<file path="src/rtl/booth_seq_ctrl.sv">
// Sequential radix-2 Booth multiplier: control FSM plus the A/Q/Q-1/M register datapath.
// One start/done handshake per signed WIDTH x WIDTH product; op_sel/shift_en drive the mux stages.
module booth_seq_ctrl #(
   parameter int WIDTH = 8
) (
   input  logic                 clk,
   input  logic                 rst_n,
   input  logic                 start,
   input  logic [WIDTH-1:0]     multiplicand,
   input  logic [WIDTH-1:0]     multiplier,
   output logic                 busy,
   output logic                 done,
   output logic [2*WIDTH-1:0]   product,
   output logic [1:0]           op_sel,
   output logic                 shift_en
);

   localparam int CW = $clog2(WIDTH + 1);

   typedef enum logic [2:0] {
      IDLE  = 3'd0,
      LOAD  = 3'd1,
      EVAL  = 3'd2,
      SHIFT = 3'd3,
      DONE  = 3'd4
   } state_t;

   localparam logic [1:0] SEL_HOLD = 2'b00;
   localparam logic [1:0] SEL_ADD  = 2'b01;
   localparam logic [1:0] SEL_SUB  = 2'b10;

   state_t           state, next_state;
   logic [WIDTH:0]   a;        // accumulator with guard bit
   logic [WIDTH:0]   m;        // multiplicand sign-extended to match a
   logic [WIDTH-1:0] q;
   logic             qm1;
   logic [CW-1:0]    count;
   logic [WIDTH:0]   a_next;

   // NOTE: sequential state uses non-blocking assignments so every register
   // samples pre-edge values, independent of process ordering.
   always_ff @(posedge clk or negedge rst_n) begin
      if (!rst_n) state <= IDLE;
      else        state <= next_state;
   end

   // NOTE: every output of this block gets a default before the case, so no
   // path leaves a signal unassigned and no latch is inferred.
   always_comb begin
      next_state = IDLE;
      busy       = 1'b0;
      done       = 1'b0;
      op_sel     = SEL_HOLD;
      shift_en   = 1'b0;
      case (state)
         IDLE:  next_state = start ? LOAD : IDLE;
         LOAD: begin
            busy       = 1'b1;
            next_state = EVAL;
         end
         EVAL: begin
            busy       = 1'b1;
            next_state = SHIFT;
            case ({q[0], qm1})
               2'b01:   op_sel = SEL_ADD;
               2'b10:   op_sel = SEL_SUB;
               default: op_sel = SEL_HOLD;
            endcase
         end
         SHIFT: begin
            busy       = 1'b1;
            shift_en   = 1'b1;
            // count reaching 0 after this shift ends the run; <=1 also guards underflow
            next_state = (count <= CW'(1)) ? DONE : EVAL;
         end
         DONE: begin
            done       = 1'b1;
            next_state = IDLE;
         end
         default: next_state = IDLE;
      endcase
   end

   always_comb begin
      a_next = a;
      if (op_sel == SEL_ADD)      a_next = a + m;
      else if (op_sel == SEL_SUB) a_next = a - m;
   end

   // NOTE: all datapath registers are reset so an aborted run never leaves a
   // partial product visible after reset.
   always_ff @(posedge clk or negedge rst_n) begin
      if (!rst_n) begin
         a       <= '0;
         m       <= '0;
         q       <= '0;
         qm1     <= 1'b0;
         count   <= '0;
         product <= '0;
      end else begin
         case (state)
            LOAD: begin
               a     <= '0;
               q     <= multiplier;
               qm1   <= 1'b0;
               m     <= {multiplicand[WIDTH-1], multiplicand};
               count <= CW'(WIDTH);
            end
            EVAL: a <= a_next;
            SHIFT: begin
               {a, q, qm1} <= {a[WIDTH], a, q};
               if (count != '0) count <= count - CW'(1);
               // capture the post-shift {A[WIDTH-1:0],Q} so product and done rise together
               if (count <= CW'(1)) product <= {a, q[WIDTH-1:1]};
            end
            default: ;
         endcase
      end
   end

endmodule

</file>
<file path="config.mk">
export PLATFORM = ihp-sg13g2
export DESIGN_NAME = booth_seq_ctrl
export DESIGN_NICKNAME = d
export VERILOG_FILES = /design/src/rtl/booth_seq_ctrl.sv
export SDC_FILE = /design/constraint.sdc
export NUM_CORES = 1
export LEC_CHECK = 0
export BUFFER_PORTS_ARGS = -buffer_cell sg13g2_buf_2
export CORE_ASPECT_RATIO = 0.8
export CORE_MARGIN = 35
export CORE_UTILIZATION = 25
export CTS_CLUSTER_SIZE = 8
export DETAILED_ROUTE_END_ITERATION = 7
export PLACE_DENSITY_LB_ADDON = 0.05
export SLEW_MARGIN = 20
export SYNTH_ARGS = -nofsm -noshare
export SYNTH_HDL_FRONTEND = slang
export SYNTH_SLANG_ARGS = --single-unit
</file>
<file path="constraint.sdc">
create_clock -name clk -period 2.5 [get_ports clk]
set_input_delay 0.5 -clock clk [delete_from_list [all_inputs] [get_ports clk]]
set_output_delay 0.5 -clock clk [all_outputs]
set_load 0.005 [all_outputs]
</file>
Word level (Yosys, flattened, before mapping)
Cells that the tools add are included.

storage, ports and cells
  output and inout port bits = 21
  register bits = 49
  word-level logic and storage cells = 48

cells by class
  order comparisons = 1
  $add $sub $neg = 3
  reduce and logical (&&, ||, !) cells = 10
  muxes and demuxes = 15
  bitwise operators = 1
  eq/ne operators = 10

operators by type and width
  kind                   number
  $pmux W9 S3            1
  $mux W9                2
  $pmux W8 S2            1
  $pmux W3 S4            1
  $add A9 B9 Y9          1
  $sub A9 B9 Y9          1
  $pmux W4 S2            1
  $eq A3 B2 Y1 const B   2
  $reduce_and A2 Y1      3
  $eq A2 B1 Y1 const B   2
  $eq A2 B2 Y1 const B   2
  $le A4 B1 Y1 const B   1
  $mux W1                4
  $mux W4                1
  $pmux W2 S2            1
  $reduce_bool A2 Y1     2
  $reduce_bool A4 Y1     1
  $sub A4 B1 Y4 const B  1
  $eq A3 B1 Y1 const B   1
  $eq A3 B3 Y1 const B   1
  $logic_not A3 Y1       1
  $mux W3                1
  $ne A3 B3 Y1 const B   1
  $reduce_and A3 Y1      1
  other kinds (6)        6

Depth between registers and ports, before layout
Gate-level depths: netlist (run 1).

  depth after elaboration = 7
  mapped depth = 12

Worst setup path after synthesis (run 1)
Ideal clock, no wire load.

  kind = reg2reg
  start point = reg qm1
  end point = reg a[8]
  cell stages (with the launch flop) = 13
  slack = 0.536 ns
  required time = 2.378 ns
  period minus slack after synthesis = 1.964 ns
  path buffers = 1
  arrival time = 1.843 ns
  path through = dfrbpq_1 nor2b_2 nand3_1 buf_4 a221oi_1 and2_1 nor3_1 o21ai_1 nand3_1 mux2_1 nand3_1 a21oi_1 mux2_1

between the ends
  word-level cells in the longest chain between the ends = 6
  elaborated cells between the ends (all ways) = 10

ends and longest elaborated chain
  element                                                     RTL line  source
  from (decl)                                                 36        logic qm1;
  from (signal assigned)                                      111       {a, q, qm1} <= {a[WIDTH], a, q};
  $eq A2 B2 Y1 or $eq A2 B1 Y1 (tied branches)                64        case ({q[0], qm1})
  $pmux W2 S2 *                                               64
  $mux W2 *                                                   55        case (state)
  $eq A2 B1 Y1 or $eq A2 B2 Y1 (tied branches)                86, 87
  $ne A3 B3 Y1 (no line) or $mux W9 (tied branches)           --
  $reduce_and A3 Y1 (no line) or $pmux W9 S3 (tied branches)  --
  to (signal assigned)                                        109       EVAL: a <= a_next;
  to (signal assigned)                                        111
  to (decl)                                                   33        logic [WIDTH:0] a;

Every way passes the cells marked *; elsewhere a longest branch is shown, timed or not.
A chain may end at the register's enable or synchronous reset.

Worst setup path after layout (run 1)
  start point = reg m[0]
  end point = reg a[8]

between the ends
  word-level cells in the longest chain between the ends = 4
  elaborated cells between the ends (all ways) = 5

ends and longest elaborated chain
  element                 RTL line  source
  from (decl)             34        logic [WIDTH:0] m;
  from (signal assigned)  106       m <= {multiplicand[WIDTH-1], multiplicand};
  $sub A9 B9 Y9           87        else if (op_sel == SEL_SUB) a_next = a - m;
  $mux W9                 87
  $mux W9 *               86        if (op_sel == SEL_ADD) a_next = a + m;
  $pmux W9 S3 *           101       case (state)

Every way passes the cells marked *; elsewhere a longest branch is shown, timed or not. The select of a mux whose other input is x is not followed.

==> metrics.txt, run 1 <==
outcome=finished, final reports clean; setup bufs post-CTS=0; RSZ-0062 raised after global routing=false; routed wire length=11600 um; total power=3.813 mW; number of fill cells=1323; DRT Pass-1 Iters=4; Tapcells=0; Max clock buf depth=2; Clock Power Share=12.8%; synthesis-to-layout area growth=14.44%; startpoint types=register; Synth Instances=315; VDD IR-drop max=0.003667 V; nature of the critical path endpoint=register; number of top-level pins=40; WL/cell=29.98 um; clk_skew=0.005850 ns; synthesized net count=334; max-fanout violation count=0; CP arrival=2.27 ns; GRT Util Overall=3.456%; placeable core area=19220 um2; top-area cell type share of the netlist area=47.52%; clock slew at reported path FFs=0.03 ns; H-tree Lvls=3; Post-layout nets=401; gr ovfl total=0; max cap viols=0; fin crit period=2.203 ns; most frequent cells in the layout=dfrbpq_1, buf_2, o21ai_1; Slew Limit Fails=0; Initial DRC Count=71; Final Wtd Congestion=0.4791; clock root buffer master=buf_8; initial antenna violation count=0; worst skew pair latency=0.18 ns; worst rel slew slack=85.61%; commonest non-fill, non-tap cell in the layout=dfrbpq_1; leading area contributor after synthesis=dfrbpq_1; vias post-DR=2430; DIE HEIGHT=197.1 um; top cells by area, synth=dfrbpq_1, mux2_1, o21ai_1; switching part of the total=32.92%; CTS buffer count=9; CTS sink cnt=49; Cell variety after synth=27; Tightest Hold Check Type=reg -> reg; DP HPWL=9093 um; hold_sp=q[3]; DRC errors left=0; fmax=454.0 MHz; part of the Yosys area used for sequential elements=47.52%; Worst Path Class, Setup=reg -> reg; CP Max Fanout=7; Logic pwr share=41.3%; count of buffers from port buffering=39; Syn Area/Cell=16.04 um2; via/cell ratio=6.279; Synth Warn #=1; leakage power=859.1 nW; Setup crit start=m[0]; setup violators final=0; layout cell share with drive strength beyond 1=13.44%; die width=228.9 um; global-route wire length before repair=17370 um; sequential share of power=45.9%; die area=45130 um2; CTS tree=done; Setup TNS Final=0 ns; NetSw=1.255 mW; synthesized area=5051 um2; worst setup margin=0.2973 ns; pwr dens=659.6 nW/um2; CTS-repair resized insts=0; pre-CTS WS=0.08795 ns; Worst-Margin Slew=0.3609 ns; P_int=2.557 mW; Reg-to-Reg Start=m[0]; #FFs+latches synth=49; Final Cycle Share=88.11%; initial core utilization=26.28%; Routed Antenna Nets=0; vias in the first global route=2550; final hold viol count=0; number of antenna diodes=0; pin count of the biggest net entering global routing=9; FP Rows=32; # hold bufs at CTS=0; CP required=2.56 ns
==> Yosys cell counts <==
cell and instances:
dfrbpq_1 49, o21ai_1 35, mux2_1 26, nand2_1 25, nor2_1 25, a21oi_1 22
and2_1 18, buf_1 15, inv_1 15, nand2b_1 10, nor3_1 10, a22oi_1 9
nand3_1 7, xnor2_1 7, a221oi_1 6, a21o_1 5, nor2b_1 5, or2_1 5
nand4_1 4, nor4_1 4, and3_1 3, xor2_1 3, and4_1 2, nand3b_1 2
buf_2 1, buf_4 1, nor2b_2 1
==> power by group through the flow <==
stage                     Sequential [mW]  Clock (mW)  Combinational (mW)
after floorplan                      1.69           0                1.15
after global placement               1.77           0                1.58
after detailed placement             1.77           0                1.56
after CTS                            1.76       0.503                1.57
after global routing                 1.79       0.537                1.77
final                                1.75       0.488                1.57
==> stage by stage <==
stage | hold WS (ns) | cell area, um2 | std cells | util, %
after global routing | 0.3242 | 5781 | 387 | 30.08
final | 0.2987 | 5781 | 387 | 30.08
after global placement | 0.2916 | 5476 | 365 | 28.49
after detailed placement | 0.2892 | 5476 | 365 | 28.49
after CTS | 0.2981 | 5726 | 381 | 29.80
after floorplan | 0.2714 | 5051 | 315 | -
==> worst paths after layout <==
path	slack [ns]	to	cells past startpoint
min in group asynchronous	0.54	product[3]	1
min	0.30	q[3]	2
max reg2reg	0.30	a[8]	12
min reg2reg	0.30	q[3]	2
max	0.30	a[8]	12
max in group asynchronous	1.38	a[1]	3
==> state kept, by name, indices dropped and copies added, names as in the netlist <==
name	flops
m	8
state	3
a	9
q	8
qm1	1
count	4
product	16
==> critical path: stages (launching register included) <==
cell and delay [ns]:
dfrbpq_1 0.24, nor4_1 0.24, nor2b_1 0.18, nor2_1 0.08, mux2_1 0.20, nor2_1 0.06, a221oi_1 0.26, nand3_1 0.18
buf_2 0.14, mux2_1 0.14, nand3_1 0.07, a21oi_1 0.11, mux2_1 0.18
==> layout make-up <==
class                      count  area (um2)  area share (%)
clock buffer                   9       212.3           3.672
multi-input combinational    234        2437           42.15
inverter                      15       81.65           1.412
sequential                    49        2400           41.53
clock inverter                 7       38.10          0.6591
timing repair buffer          73       611.5           10.58
==> logic make-up (layout without fill, tap and decap cells) <==
family / Yosys count / count (layout) / synth area share, %
xor gates and xnor gates: 10 / 10 / 2.874
buffers and inverters: 32 / 104 / 4.239
muxes: 26 / 26 / 9.340
and+or+nand+nor: 121 / 121 / 20.87
AOI/OAI and AO/OA: 77 / 77 / 15.15
DFF: 49 / 49 / 47.52
==> layer usage <==
| layer | track usage [%] | vias to the layer above | wire length (um) |
|---|---|---|---|
| Metal1 | - | 1279 | - |
| Metal5 | 0 | - | 2 |
| Metal2 | 7.807 | 1112 | 5879 |
| Metal4 | 0 | 2 | 189 |
| Metal3 | 6.155 | 37 | 5530 |
Note: power is estimated with default switching activity, not from simulation.
==> run 2, diff against run 1 <==
--- a/config.mk
+++ b/config.mk
@@ -5,6 +5,7 @@
 export SDC_FILE = /design/constraint.sdc
 export NUM_CORES = 1
 export LEC_CHECK = 0
+export ABC_AREA = 1
 export BUFFER_PORTS_ARGS = -buffer_cell sg13g2_buf_2
 export CORE_ASPECT_RATIO = 0.8
 export CORE_MARGIN = 35
==> run 2 against run 1 <==
  * Clock skew shrank 0.0027 ns
  * Global-route usage shrank 0.30 points
  * Utilization grew 0.42 points
  * Synthesized cell count shrank 9.5%
  * Final cell count shrank 8.8%
  * Synthesized area shrank 11%
  * Critical path depth grew 8
  * Sequential share of layout area grew 5.0 points
  * Register-to-register slack gained 0.36 ns
  * Critical path type unchanged
==> metrics.txt, run 2 <==
CP arrival=1.91 ns (was 2.27 ns); initial core utilization=26.42% (was 26.28%); clock root buffer master=buf_8 (unchanged); final hold viol count=0 (unchanged); Cell variety after synth=23 (was 27); CP required=2.56 ns (about the same); top-area cell type share of the netlist area=53.68% (was 47.52%); Metal4 usage=0% (unchanged); DRT Pass-1 Iters=4 (unchanged); clock slew at reported path FFs=0.03 ns (about the same); number of antenna diodes=0 (unchanged); max FFs per register=16 (unchanged); most frequent cells in the layout=nand2_1, dfrbpq_1, inv_1 (was dfrbpq_1, buf_2, o21ai_1); cell with the most instances after synthesis=nand2_1 (was dfrbpq_1); nature of the critical path endpoint=register (unchanged); # hold bufs at CTS=0 (unchanged); Worst Path Class, Setup=reg -> reg (unchanged); Synth Instances=285 (was 315); Reg2Reg Depth=20 (was 12); Setup crit start=state[2] (was m[0]); layout cell share with drive strength beyond 1=17.56% (was 13.44%); max-fanout violation count=0 (unchanged); synthesis-to-layout area growth=15.46% (was 14.44%); worst skew pair latency=0.18 ns (about the same); CTS tree=done (unchanged); count of buffers from port buffering=39 (unchanged); number of fill cells=1165 (was 1323); number of top-level pins=40 (unchanged); Reg-to-Reg Start=state[2] (was m[0]); CP Max Fanout=8 (was 7); Final Cycle Share=73.77% (was 88.11%); Synth Flop Type=dfrbpq_1 (unchanged); synthesized area=4472 um2 (was 5051 um2); startpoint types=register (unchanged); clk_skew=0.003139 ns (was 0.005850 ns); initial antenna violation count=0 (unchanged); CTS sink cnt=49 (unchanged); Worst Setup EP=a[8] (unchanged); DRC errors left=0 (unchanged); DP HPWL=7652 um (was 9093 um); worst reg-to-reg setup slack=0.66 ns (was 0.30 ns); outcome=finished, final reports clean (unchanged); synthesized net count=304 (was 334); pin count of the biggest net entering global routing=9 (unchanged); via/cell ratio=5.711 (was 6.279); Max clock buf depth=2 (unchanged); WL/cell=27.14 um (was 29.98 um); GRT Util Overall=3.157% (was 3.456%); Slew Limit Fails=0 (unchanged); Syn Area/Cell=15.69 um2 (was 16.04 um2); Metal2 GRT Util=6.225% (was 7.807%); global-route wire length before repair=14570 um (was 17370 um); Tapcells=0 (unchanged); leading area contributor after synthesis=dfrbpq_1 (unchanged); most frequent cells after synthesis=nand2_1, dfrbpq_1, o21ai_1, inv_1, a21oi_1 (was dfrbpq_1, o21ai_1, mux2_1, nand2_1, nor2_1); #FFs+latches synth=49 (unchanged); fin crit period=1.844 ns (was 2.203 ns); top cells by area, synth=dfrbpq_1, nand2_1, o21ai_1 (was dfrbpq_1, mux2_1, o21ai_1); pwr dens=683.8 nW/um2 (was 659.6 nW/um2); vias post-DR=2016 (was 2430); largest registers=product: 16 flops, a: 9 flops (unchanged); leakage power=752.6 nW (was 859.1 nW); Post-layout nets=367 (was 401); DIE HEIGHT=189.6 um (was 197.1 um); Setup TNS Final=0 ns (unchanged); Reg area=2400 um2 (unchanged); RSZ-0062 raised after global routing=false (unchanged); part of the Yosys area used for sequential elements=53.68% (was 47.52%); setup violators final=0 (unchanged); Worst-Margin Slew=0.3478 ns (was 0.3609 ns); Initial DRC Count=61 (was 71); Routed Antenna Nets=0 (unchanged); Synth Warn #=1 (unchanged); H-tree Lvls=3 (unchanged); area occupied by multi-input gates=1813 um2 (was 2437 um2); die width=219.5 um (was 228.9 um); Metal3 usage=6.353% (was 6.155%); worst rel slew slack=86.13% (was 85.61%); CTS buffer count=9 (unchanged); placeable core area=16930 um2 (was 19220 um2); FP Rows=30 (was 32); Final Wtd Congestion=0.4783 (was 0.4791); routed wire length=9581 um (was 11600 um); final hold slack=0.2867 ns (was 0.2987 ns); max cap viols=0 (unchanged); die area=41630 um2 (was 45130 um2); commonest non-fill, non-tap cell in the layout=nand2_1 (was dfrbpq_1); Tightest Hold Check Type=reg -> reg (unchanged); grt peak-use layer=Metal3 (was Metal2); vias in the first global route=2232 (was 2550); Worst R2R End=a[8] (unchanged); Largest Register=product (unchanged); hold depth=2 (unchanged); setup bufs post-CTS=0 (unchanged); fin util=30.50% (was 30.08%); fmax=542.3 MHz (was 454.0 MHz); VDD IR-drop max=0.003931 V (was 0.003667 V); gr ovfl total=0 (unchanged); CTS-repair resized insts=0 (unchanged)
[run 2: cells by family (layout without fill, tap and decap cells)]
group | count (synthesis) | in the layout | share of synthesized area, %
simple gates | 110 | 110 | 20.12
compound gates | 63 | 63 | 13.34
flops | 49 | 49 | 53.68
buf+inv | 43 | 111 | 5.802
xor+xnor | 13 | 13 | 4.219
mux | 7 | 7 | 2.840
[run 2: power by group]
part	switching [mW]	internal, mW	total (mW)
Clock	0.219	0.274	0.494
Sequential	0.149	1.57	1.72
Combinational	0.784	0.534	1.32
[run 2: area by class of cell]
class | count | share of cell area [%]
Clock inverter | 7 | 0.7379
Clock buffer | 9 | 4.111
Timing Repair Buffer | 61 | 9.944
Sequential cell | 49 | 46.49
Multi-Input combinational cell | 193 | 35.10
Inverter | 34 | 3.619
[run 2: per-layer routing]
| layer | share of wire, % | vias to the layer above | wire length (um) |
|---|---|---|---|
| Metal4 | 0.26 | 0 | 25 |
| Metal2 | 44 | 911 | 4260 |
| Metal3 | 55 | 7 | 5295 |
| Metal1 | - | 1098 | - |
| Metal5 | 0 | - | 0 |
[run 2: worst max-delay path, stage by stage, from the launching register on]
cell,delay (ns)
dfrbpq_1,0.20
nor2_2,0.09
nand3_1,0.18
buf_1,0.18
nand3_1,0.08
nand3_1,0.12
a21oi_2,0.11
o21ai_1,0.11
nand2_1,0.06
nand2_2,0.07
nand2_2,0.04
nand2_2,0.07
nand2_2,0.04
nand2_2,0.06
nand2_2,0.04
nand2_2,0.05
nand2_2,0.04
nand2_1,0.05
nand2_1,0.03
nand3_1,0.07
nand2_1,0.04
[run 2: how the worst min path moves through the flow]
stage | startpoint | endpoint
floorplan | product[10] | product[10]
global placement | product[8] | product[8]
detailed placement | product[9] | product[9]
CTS | product[9] | product[9]
global route | product[4] | product[4]
finish | product[9] | product[9]
[run 2: through the flow]
step                setup slack [ns]  cell area, um2  cells  power [mW]
global placement              0.6644            4913    337       3.091
detailed placement            0.6476            4913    337       3.080
global route                  0.4056            5164    353       3.814
CTS                           0.6362            5164    353       3.586
finish                        0.6558            5164    353       3.531
floorplan                     0.9833            4473    285       2.652
==> run 3, diff against run 2 <==
==> constraint.sdc (replaced) <==
create_clock -name clk -period 1.9 [get_ports clk]
set_input_delay 0.38 -clock clk [delete_from_list [all_inputs] [get_ports clk]]
set_output_delay 0.38 -clock clk [all_outputs]
set_load 0.005 [all_outputs]
==> run 3 against run 2 <==
  * Clock-buffer cell count stayed put
  * Worst hold slack hardly changed
  * Sequential power grew 31%
  * Worst setup slack got worse by 0.47 ns
  * Clock skew is 0.00065 ns lower
  * Final cell count is 1.7% higher
  * Non-clock buffer count grew 6
  * Total power rose by 32%
  * Utilization rose by 0.32 points
==> metrics.txt, run 3 (same netlist as run 2, synthesis figures left out) <==
outcome=finished, final reports clean (unchanged); max cap viols=0 (unchanged); CTS sink cnt=49 (unchanged); layout cell share with drive strength beyond 1=18.11% (was 17.56%); Routed Antenna Nets=0 (unchanged); hold_sp=product[9] (unchanged); Tightest Hold Check Type=reg -> reg (unchanged); Max clock buf depth=2 (unchanged); count of buffers from port buffering=39 (unchanged); worst skew pair latency=0.18 ns (about the same); CP most frequent cell=nand2_2 (unchanged); initial antenna violation count=0 (unchanged); DRC errors left=0 (unchanged); Metal4 routed WL=33 um (was 25 um); # hold bufs at CTS=0 (unchanged); startpoint types=register (unchanged); max FFs per register=16 (unchanged); nature of the critical path endpoint=register (unchanged); CP arrival=1.78 ns (was 1.91 ns); Slew Limit Fails=0 (unchanged); fin crit period=1.713 ns (was 1.844 ns); CP required=1.96 ns (was 2.56 ns); wire length on Metal3=5251 um (was 5295 um); area occupied by multi-input gates=1813 um2 (unchanged); Final Wtd Congestion=0.4789 (was 0.4783); pre-CTS WS=0.06644 ns (was 0.6476 ns); VDD IR-drop max=0.005647 V (was 0.003931 V); clock root buffer master=buf_8 (unchanged); Setup TNS Final=0 ns (unchanged); Metal2 wire length=4307 um (was 4260 um); clk_skew=0.002484 ns (was 0.003139 ns); fmax=583.7 MHz (was 542.3 MHz); placeable core area=16930 um2 (unchanged); pin count of the biggest net entering global routing=9 (unchanged); worst reg-to-reg setup slack=0.19 ns (was 0.66 ns); fin util=30.83% (was 30.50%); RSZ-0062 raised after global routing=false (unchanged); Worst Hold End=product[9] (unchanged); H-tree Lvls=3 (unchanged); Tapcells=0 (unchanged); worst rel slew slack=90.29% (was 86.13%); number of antenna diodes=0 (unchanged); final hold viol count=0 (unchanged); clock slew at reported path FFs=0.03 ns (about the same); via/cell ratio=5.635 (was 5.711); Reg area=2400 um2 (unchanged); worst path cell trace=nor2_2 > nand3_1 > buf_4 > buf_1 > nand2_1 > xnor2_1 > xnor2_1 > nand2_1 > nand2_2 > nand2_2 > nand2_2 > nand2_2 > nand2_2 > nand2_2 > nand2_2 > nand2_2 > nand2_1 > nand2_1 > nand3_1 > nand2_1 (was nor2_2 > nand3_1 > buf_1 > nand3_1 > nand3_1 > a21oi_2 > o21ai_1 > nand2_1 > nand2_2 > nand2_2 > nand2_2 > nand2_2 > nand2_2 > nand2_2 > nand2_2 > nand2_2 > nand2_1 > nand2_1 > nand3_1 > nand2_1); setup violators final=0 (unchanged); Final Cycle Share=90.17% (was 73.77%); critical path's slowest cell=dfrbpq_1 (unchanged); die width=219.5 um (unchanged); Post-layout nets=373 (was 367); die area=41630 um2 (unchanged); WL/cell=26.72 um (was 27.14 um); Reg-to-Reg Start=state[2] (unchanged); most frequent cells in the layout=nand2_1, dfrbpq_1, buf_2 (was nand2_1, dfrbpq_1, inv_1); Initial DRC Count=40 (was 61); number of fill cells=1190 (was 1165); CTS tree=done (unchanged); Worst Path Class, Setup=reg -> reg (unchanged); worst setup margin=0.1869 ns (was 0.6558 ns); CP Max Fanout=6 (was 8); largest registers=product: 16 flops, a: 9 flops (unchanged); placed insts=342 (was 337); DIE HEIGHT=189.6 um (unchanged); slowest stage delay, CP=0.20 ns (about the same); total power=4.653 mW (was 3.531 mW); DRT Pass-1 Iters=4 (unchanged); Largest Register=product (unchanged); number of top-level pins=40 (unchanged); initial core utilization=26.42% (unchanged); synthesis-to-layout area growth=16.67% (was 15.46%); Reg2Reg Depth=20 (unchanged); routed wire length=9592 um (was 9581 um); final non-filler cell total=359 (was 353); global-route wire length before repair=14400 um (was 14570 um); pwr dens=891.7 nW/um2 (was 683.8 nW/um2); max-fanout violation count=0 (unchanged); vias post-DR=2023 (was 2016); commonest non-fill, non-tap cell in the layout=nand2_1 (unchanged); vias in the first global route=2183 (was 2232); FP Rows=30 (unchanged); CTS buffer count=9 (unchanged); DP HPWL=7658 um (was 7652 um); GRT Util Overall=3.104% (was 3.157%); gr ovfl total=0 (unchanged); Worst R2R End=a[8] (unchanged); hold depth=2 (unchanged); leakage power=742.9 nW (was 752.6 nW); Worst-Margin Slew=0.2435 ns (was 0.3478 ns)
-- run 3: what timing repair did --
item / in CTS / in global routing
setup buffers: 0 / 1
gates resized for setup: 0 / 0
endpoints found under the setup margin: 0 / 2
-- run 3: final cells by class --
type	instances	share of cell area, %
Timing Repair Buffer	67	10.88
Clock inverter	7	0.7302
Multi-Input combinational cell	193	34.74
Clock buffer	9	4.068
Inverter	34	3.581
Sequential cell	49	46.00
-- run 3: power by group --
group          switching (mW)  internal (mW)
combinational            1.03          0.720
clock                   0.287          0.360
sequential              0.192           2.07
total                    1.51           3.15
-- run 3: layer usage --
| layer | up-vias | share of wire, % | GRT usage (%) |
|---|---|---|---|
| Metal5 | - | 0 | 0 |
| Metal4 | 0 | 0.34 | 0 |
| Metal3 | 10 | 55 | 6.221 |
| Metal2 | 906 | 45 | 6.153 |
| Metal1 | 1107 | - | - |
-- run 3: worst max-delay path by stage --
stage | end | from | cells after the start | slack (ns)
floorplan | a[8] | state[2] | 21 | 0.38
global placement | a[8] | state[2] | 19 | 0.12
detailed placement | a[8] | state[2] | 19 | 0.07
CTS | a[8] | state[2] | 19 | 0.07
global route | a[8] | state[2] | 20 | 0.006
finish | a[8] | state[2] | 20 | 0.19
-- run 3: critical path, delay by kind of cell (launching register included) --
kind | cells | cell delay, ns
AND/OR/NAND/NOR | 16 | 0.92
XOR/XNOR | 2 | 0.27
buffers and inverters | 2 | 0.23
flip-flops | 1 | 0.20
-- run 3: metrics by stage --
stage,hold WS [ns],cell area [um2]
6_report,0.2866,5218
5_1_grt,0.3045,5218
4_1_cts,0.2921,5204
3_5_place_dp,0.2812,4953
3_3_place_gp,0.2800,4953
2_1_floorplan,0.2759,4473
